`src/rtl/zrb_sd_pkg.sv`:
```
// rtl/zrb_sd_pkg.sv - shared encodings and constants for the SD SPI-mode command path
package zrb_sd_pkg;

    typedef enum logic [1:0] {
        ST_IDLE = 2'd0,
        ST_PRE  = 2'd1,
        ST_SEND = 2'd2,
        ST_DONE = 2'd3
    } state_t;

    localparam logic [5:0] CMD0   = 6'd0;
    localparam logic [5:0] CMD8   = 6'd8;
    localparam logic [5:0] CMD17  = 6'd17;
    localparam logic [5:0] CMD55  = 6'd55;
    localparam logic [5:0] ACMD41 = 6'd41;
    localparam logic [5:0] CMD58  = 6'd58;

    localparam logic [6:0] CRC7_POLY = 7'h09;

    localparam logic [7:0] CRC_BYTE_CMD0 = 8'h95;
    localparam logic [7:0] CRC_BYTE_CMD8 = 8'h87;
    localparam logic [7:0] CRC_BYTE_NONE = 8'hFF;

    // Only CMD0 and CMD8 are CRC-checked by a card in SPI mode; everything else gets a dummy.
    function automatic logic [7:0] fixed_crc_byte(input logic [5:0] idx);
        if (idx == CMD0)
            return CRC_BYTE_CMD0;
        else if (idx == CMD8)
            return CRC_BYTE_CMD8;
        else
            return CRC_BYTE_NONE;
    endfunction

endpackage

```
`src/rtl/zrb_crc7_byte.sv`:
```
// rtl/zrb_crc7_byte.sv - combinational CRC7 (x^7+x^3+1) update over one byte, MSB first
module zrb_crc7_byte
    import zrb_sd_pkg::*;
(
    input  logic [6:0] crc_in,
    input  logic [7:0] data,
    output logic [6:0] crc_out
);

    logic [6:0] c;

    always_comb begin
        c = crc_in;
        for (int i = 7; i >= 0; i--) begin
            if (c[6] ^ data[i])
                c = {c[5:0], 1'b0} ^ CRC7_POLY;
            else
                c = {c[5:0], 1'b0};
        end
        crc_out = c;
    end

endmodule

```
`src/rtl/zrb_sd_cmd_framer.sv`:
```
// rtl/zrb_sd_cmd_framer.sv - SD SPI-mode command framer: 0xFF fillers then 6-byte command frame
// ZRB_SD_CRC7_EN: compute the CRC7 byte; otherwise emit the fixed CMD0/CMD8/dummy value.
module zrb_sd_cmd_framer
    import zrb_sd_pkg::*;
#(
    parameter int PRE_FF = 2
) (
    input  logic        clk,
    input  logic        reset_n,
    input  logic        cmd_start,
    input  logic [5:0]  cmd_index,
    input  logic [31:0] cmd_arg,
    output logic        busy,
    output logic        done,
    output logic        new_data,
    output logic [7:0]  data_out,
    input  logic        spi_full
);

    localparam logic [3:0] FILL_LAST = 4'(PRE_FF - 1);

    state_t      state, state_next;
    logic [5:0]  idx_q;
    logic [31:0] arg_q;
    logic [3:0]  fill_cnt;
    logic [2:0]  byte_idx;
    logic [7:0]  crc_byte;
    logic        accept;

    assign accept = (state == ST_IDLE) && cmd_start;

`ifdef ZRB_SD_CRC7_EN
    logic [6:0] crc_q, crc_nxt;

    zrb_crc7_byte u_crc7 (
        .crc_in  (crc_q),
        .data    (data_out),
        .crc_out (crc_nxt)
    );

    // Only header and argument bytes (0..4) are covered by the CRC.
    always_ff @(posedge clk or negedge reset_n) begin
        if (!reset_n)
            crc_q <= 7'd0;
        else if (accept)
            crc_q <= 7'd0;
        else if (state == ST_SEND && new_data && byte_idx != 3'd5)
            crc_q <= crc_nxt;
    end

    assign crc_byte = {crc_q, 1'b1};
`else
    assign crc_byte = fixed_crc_byte(idx_q);
`endif

    always_comb begin
        state_next = state;
        busy       = (state != ST_IDLE);
        done       = (state == ST_DONE);
        new_data   = ((state == ST_PRE) || (state == ST_SEND)) && !spi_full;
        data_out   = 8'hFF;
        case (state)
            ST_IDLE: begin
                if (cmd_start)
                    state_next = (PRE_FF != 0) ? ST_PRE : ST_SEND;
            end
            ST_PRE: begin
                if (new_data && fill_cnt == FILL_LAST)
                    state_next = ST_SEND;
            end
            ST_SEND: begin
                case (byte_idx)
                    3'd0:    data_out = {2'b01, idx_q};
                    3'd1:    data_out = arg_q[31:24];
                    3'd2:    data_out = arg_q[23:16];
                    3'd3:    data_out = arg_q[15:8];
                    3'd4:    data_out = arg_q[7:0];
                    default: data_out = crc_byte;
                endcase
                if (new_data && byte_idx == 3'd5)
                    state_next = ST_DONE;
            end
            default: state_next = ST_IDLE;
        endcase
    end

    always_ff @(posedge clk or negedge reset_n) begin
        if (!reset_n) begin
            state    <= ST_IDLE;
            idx_q    <= 6'd0;
            arg_q    <= 32'd0;
            fill_cnt <= 4'd0;
            byte_idx <= 3'd0;
        end else begin
            state <= state_next;
            if (accept) begin
                idx_q    <= cmd_index;
                arg_q    <= cmd_arg;
                fill_cnt <= 4'd0;
                byte_idx <= 3'd0;
            end
            if (state == ST_PRE && new_data)
                fill_cnt <= (fill_cnt == FILL_LAST) ? 4'd0 : fill_cnt + 4'd1;
            if (state == ST_SEND && new_data)
                byte_idx <= (byte_idx == 3'd5) ? 3'd0 : byte_idx + 3'd1;
        end
    end

endmodule

```
`config.mk`:
```
export PLATFORM = ihp-sg13g2
export DESIGN_NAME = zrb_sd_cmd_framer
export DESIGN_NICKNAME = d
export VERILOG_FILES = /design/src/rtl/zrb_sd_pkg.sv /design/src/rtl/zrb_crc7_byte.sv /design/src/rtl/zrb_sd_cmd_framer.sv
export SDC_FILE = /design/constraint.sdc
export NUM_CORES = 1
export LEC_CHECK = 0
export BUFFER_PORTS_ARGS = -buffer_cell sg13g2_buf_4
export CAP_MARGIN = 20
export CORE_MARGIN = 20
export CORE_UTILIZATION = 35
export DETAILED_ROUTE_END_ITERATION = 8
export GPL_ROUTABILITY_DRIVEN = 1
export SYNTH_ARGS = -nofsm -noshare
export SYNTH_HDL_FRONTEND = slang
export SYNTH_HIERARCHICAL = 1
export SYNTH_SLANG_ARGS = --single-unit
```
`constraint.sdc`:
```
create_clock -name clk -period 0.8 [get_ports clk]
set_input_delay 0.12 -clock clk [delete_from_list [all_inputs] [get_ports clk]]
set_output_delay 0.12 -clock clk [all_outputs]
set_load 0.02 [all_outputs]
```
---- Word-level counts from Yosys, hierarchy flattened ----
Cells that the tools add are included.
cells by class
  add/sub/neg operators ................... 2
  multiply operators ...................... 0
  div/mod/pow operators ................... 0
  magnitude comparators ................... 0
  eq/ne operators ......................... 13
  shift operators ......................... 0
  muxes and demuxes ....................... 14
  bitwise operators ....................... 0
  reductions and logical operators ........ 15
operators by type and width
  kind                                                              count
  8-bit case mux with 5 select lines                                1
  8-bit two-way mux                                                 2
  4-bit two-way mux                                                 3
  3-bit two-way mux                                                 3
  7-bit two-way mux                                                 1
  3-bit by 2-bit == test with 1-bit output (second input constant)  2
  3-bit == test (second input constant)                             2
  6-bit by 4-bit == test with 1-bit output (second input constant)  1
  1-bit logical AND                                                 6
  6-bit zero test                                                   1
  2-bit two-way mux                                                 3
  2-bit case mux with 3 select lines                                1
  2-bit nonzero test                                                3
  4-bit by 1-bit adder with 4-bit output (second input constant)    1
  2-bit == test (second input constant)                             2
  4-bit by 1-bit == test with 1-bit output (second input constant)  1
  2-bit by 1-bit != test with 1-bit output (second input constant)  2
  3-bit by 1-bit adder with 3-bit output (second input constant)    1
  3-bit by 1-bit == test with 1-bit output (second input constant)  1
  3-bit zero test                                                   1
  3-bit AND reduction                                               1
  2-bit by 1-bit == test with 1-bit output (second input constant)  1
  2-bit zero test                                                   1
  2-bit != test (second input constant)                             1
  2 further kinds                                                   2
storage, ports and cells
  register bits after elaboration ......... 47
  bits in latches ......................... 0
  RAM bits ................................ 0
  memory bits (read-only) ................. 0
  input bits .............................. 42
  logic and storage cells ................. 49
  memories ................................ 0

---- Longest topological paths before layout ----
  depth after elaboration ................. 6
  depth in mapped cells ................... 6
  depth with buffers taken out ............ 4

---- Worst setup path before layout ----
OpenSTA, ideal clock, no wires.
  path kind ............................... register to output
  start point ............................. reg state[0]
  end point ............................... out data_out[3]
  arrival time ............................ 0.776 ns
  data required time ...................... 0.680 ns
  setup slack ............................. -0.096 ns
  stages on the path, launching flop included .. 5
  path buffers ............................ 0
  path through ............................ dfrbpq_1 -> nand2b_1 -> nor4_1 -> nand2b_1 -> nand3_1
between the ends
  word-level cells in the longest chain between the ends .. 2
ends and longest elaborated chain
  element                   line                     RTL
  start: declaration        zrb_sd_cmd_framer.sv:22  state_t state, state_next;
  start signal: assignment  zrb_sd_cmd_framer.sv:95  state <= state_next;
  2-bit == test             zrb_sd_cmd_framer.sv:62  case (state)
  8-bit two-way mux         zrb_sd_cmd_framer.sv:62
  end: declaration          zrb_sd_cmd_framer.sv:16  output logic [7:0] data_out,
No other way between the ends.

---- Worst setup path after layout ----
  start point ............................. reg byte_idx[1]
  end point ............................... out data_out[1]
between the ends
  word-level cells in the longest chain between the ends .. 3
  elaborated cells on any way between the ends .. 7
  classes of those cells .................. 4 x eq/ne; 2 x mux; 1 x reduce/logical
ends and longest elaborated chain
  element                                 line                      RTL
  start: declaration                      zrb_sd_cmd_framer.sv:26   logic [2:0] byte_idx;
  start signal: assignment                zrb_sd_cmd_framer.sv:105  byte_idx <= (byte_idx == 3'd5) ? 3'd0 : byte_idx + 3'd1;
  3-bit == test (tied with other cells)   zrb_sd_cmd_framer.sv:72   case (byte_idx)
  8-bit case mux with 5 select lines (*)  zrb_sd_cmd_framer.sv:72
  8-bit two-way mux (*)                   zrb_sd_cmd_framer.sv:62
Every way passes the cells marked *; elsewhere a longest branch is shown, timed or not.

==> impl_metrics.ini <==
[layout]
n_fill_cell = 629
final_layout_size_suffix_gt1_frac = 0.364
layout_commonest_cell = buf_4
instances_no_fill = 330
syn2layout_area_growth_pct = 43.0
post-route-util = 0.527
antenna_cells = 0
mostFrequentLayoutCells = buf_4, mux2_1, dfrbpq_1
nets = 367

[placement]
dpl.cell_count = 306
port_buffers = 52
pre_cts_slack_ns = -0.182
gp_congestion = 0.495
place_hpwl_mm = 6.93

[power]
p_total_w = 0.00995
swShare = 0.236
ir_drop_v = 0.0299
switchingPower_w = 0.00235
power_frac_comb = 0.384
clock_power_share = 0.102
cellPowerDensity_nw_per_um2 = 1610
internal-power_w = 0.00760
leakagePower_nw = 404
p_seq_frac = 0.514

[synthesis]
syn_nets = 247
synth_top_cells_by_area = dfrbpq_1, mux2_1, buf_8, o21ai_1, a21oi_1
synth-seq-cells = 47
syn_area_sq_um = 4330
synth-main-ff-cell = dfrbpq_1
ys_seq_area_frac = 0.532
synth.distinct_cells = 30
netlist_instances = 205
ys_warn_count = 3
synth.top_cell.area_share = 0.532
synth_top_area_cell = dfrbpq_1
synth_area_per_cell_sq_um = 21.1

[die]
die_area_sq_um = 22900
die_h_microns = 151
nWellTaps = 0
io_pins = 53
core_sq_um = 11700
rows = 28
die_w_microns = 151
start_util = 0.369

[clock_tree]
clk_latency_ns = 0.23
root_buffer = buf_4
clk_pin_slew_ns = 0.05
cts_buffers = 9
postCtsHoldBufs = 0
htreeDepth = 3
clock_path_buffers = 2
cts_tree = built
clock_sinks = 47

[route]
wirelength_mm = 8.90
route.vias.total = 1892
wl_metal3_mm = 3.82
metal2_length_mm = 4.75
drt-pass1-iter-count = 4
drc = 0
antenna_left = 0
routed_via_density = 5.73
drtIter0Drc = 58
wl_metal4_microns = 321
wl_per_cell_microns = 27.0

[sta]
relSlewSlack = 0.922
finalCritPeriodShare = 1.53
drv_fanout = 0
worst_pin_slew_ns = 0.197
finClkSkew_ns = 0.00493
whs_ns = 0.0741
finalHoldViolCount = 0
grt_setup_unrepaired = yes
min_period_ns = 1.22
slew_violations = 0
final.setup.worst_slack_ns = -0.423
finalSetupViolCount = 58
max_clock_freq_mhz = 818

[critical_path]
startpoint_type = flip-flop
critical_path_buf_inv_count = 2
cpLargestDelayFamily = flip-flops
critPathMaxStageDelay_ns = 0.26
path_cells = buf_1 > mux2_1 > nand2_1 > a21oi_1 > or3_1 > buf_4
crit_required_ns = 0.68
critPathKind = reg2out
path_max_fanout = 8
crit_slowest_cell = dfrbpq_2
cp.arrival_ns = 1.10
critPathCaptureType = output port

[run]
drv_cap = 0

[grt]
grt_pass1_vias = 2085
gr-total-overflow = 0
grt_pass1_wl_mm = 13.6
grt_util_all_layers = 0.0557
grt_max_degree = 9
grt_antenna_before_repair = 0

[outcome]
violations = negative setup slack
status = complete, but fails checks

[min_path]
hold_class = in2reg
## power groups by stage
stage / clock network, W / logic, W / registers, W
floorplan: 0 / 0.00206 / 0.00500
global placement: 0 / 0.00300 / 0.00515
detailed placement: 0 / 0.00304 / 0.00515
CTS: 0.00106 / 0.00360 / 0.00512
global route: 0.00114 / 0.00411 / 0.00519
finish: 0.00102 / 0.00382 / 0.00511
## stage by stage
step / TNS [ns] / cell area (sq um)
2_1_floorplan: -0.277 / 4390
3_3_place_gp: -6.32 / 5500
3_5_place_dp: -6.71 / 5500
4_1_cts: -10.65 / 6040
5_1_grt: -15.30 / 6190
6_report: -11.86 / 6190
## sequential cells by signal, summed over array words and instances (netlist names)
register,cells
fill_cnt,4
state,2
idx_q,6
arg_q,32
byte_idx,3
## logic make-up (layout without fill, tap and decap cells)
logic type	after synthesis	after routing	share of synthesized area
AOI/OAI and AO/OA	40	40	0.0930
xor gates and xnor gates	1	1	0.00335
buffers and inverters	19	144	0.0583
DFF	47	47	0.532
muxes	47	47	0.197
and+or+nand+nor	51	51	0.116
## cells in the mapped netlist (2+ instances only)
cell	n
a21o_1	2
dfrbpq_1	47
nor2_1	2
nand2b_2	2
nand2_1	7
nor2b_1	5
inv_1	8
a22oi_1	9
buf_4	4
or2_1	6
nor2b_2	2
a221oi_1	3
mux2_1	47
nor3_1	2
a21oi_1	12
nand2b_1	5
and2_1	2
buf_8	6
o21ai_1	14
nand3_1	10
## final cells by class
cell class              count  area [sq um]  share of cell area
clock inverters             1          5.44            0.000880
multi-input cells         139          1820               0.295
clock buffers              15           174              0.0282
repair buffers            120          1820               0.294
flip-flops and latches     47          2310               0.374
inverters                   8          50.8             0.00821
## path summary, 6_finish.rpt
| check | from | to | slack (ns) | cells past startpoint |
|---|---|---|---|---|
| max in group asynchronous | reset_n | fill_cnt[0]$_DFFE_PN0P_ | 0.43 | 2 |
| min in group asynchronous | reset_n | byte_idx[0]$_DFFE_PN0P_ | 0.11 | 1 |
| worst min register to register | arg_q[15]$_DFFE_PN0P_ | arg_q[15]$_DFFE_PN0P_ | 0.32 | 1 |
| worst max register to register | state[1]$_DFFE_PN0P_ | idx_q[5]$_DFFE_PN0P_ | -0.20 | 7 |
| worst min-delay path | cmd_index[4] | idx_q[4]$_DFFE_PN0P_ | 0.07 | 2 |
| worst max-delay path | byte_idx[1]$_DFFE_PN0P_ | data_out[1] | -0.42 | 6 |
## layer usage
metal   vias to the layer above  GRT usage  part of all wire
Metal5                        -          0                 0
Metal4                        0          0             0.036
Metal3                       47     0.0829              0.43
Metal2                      822      0.147              0.53
Metal1                     1023          -                 -
## what timing repair did
action	in CTS	in global routing
endpoints found under the setup margin	58	58
setup buffers	7	2
gates resized for setup	37	16
pin swaps	12	4
No activity file was read; power rests on OpenSTA's default activity.
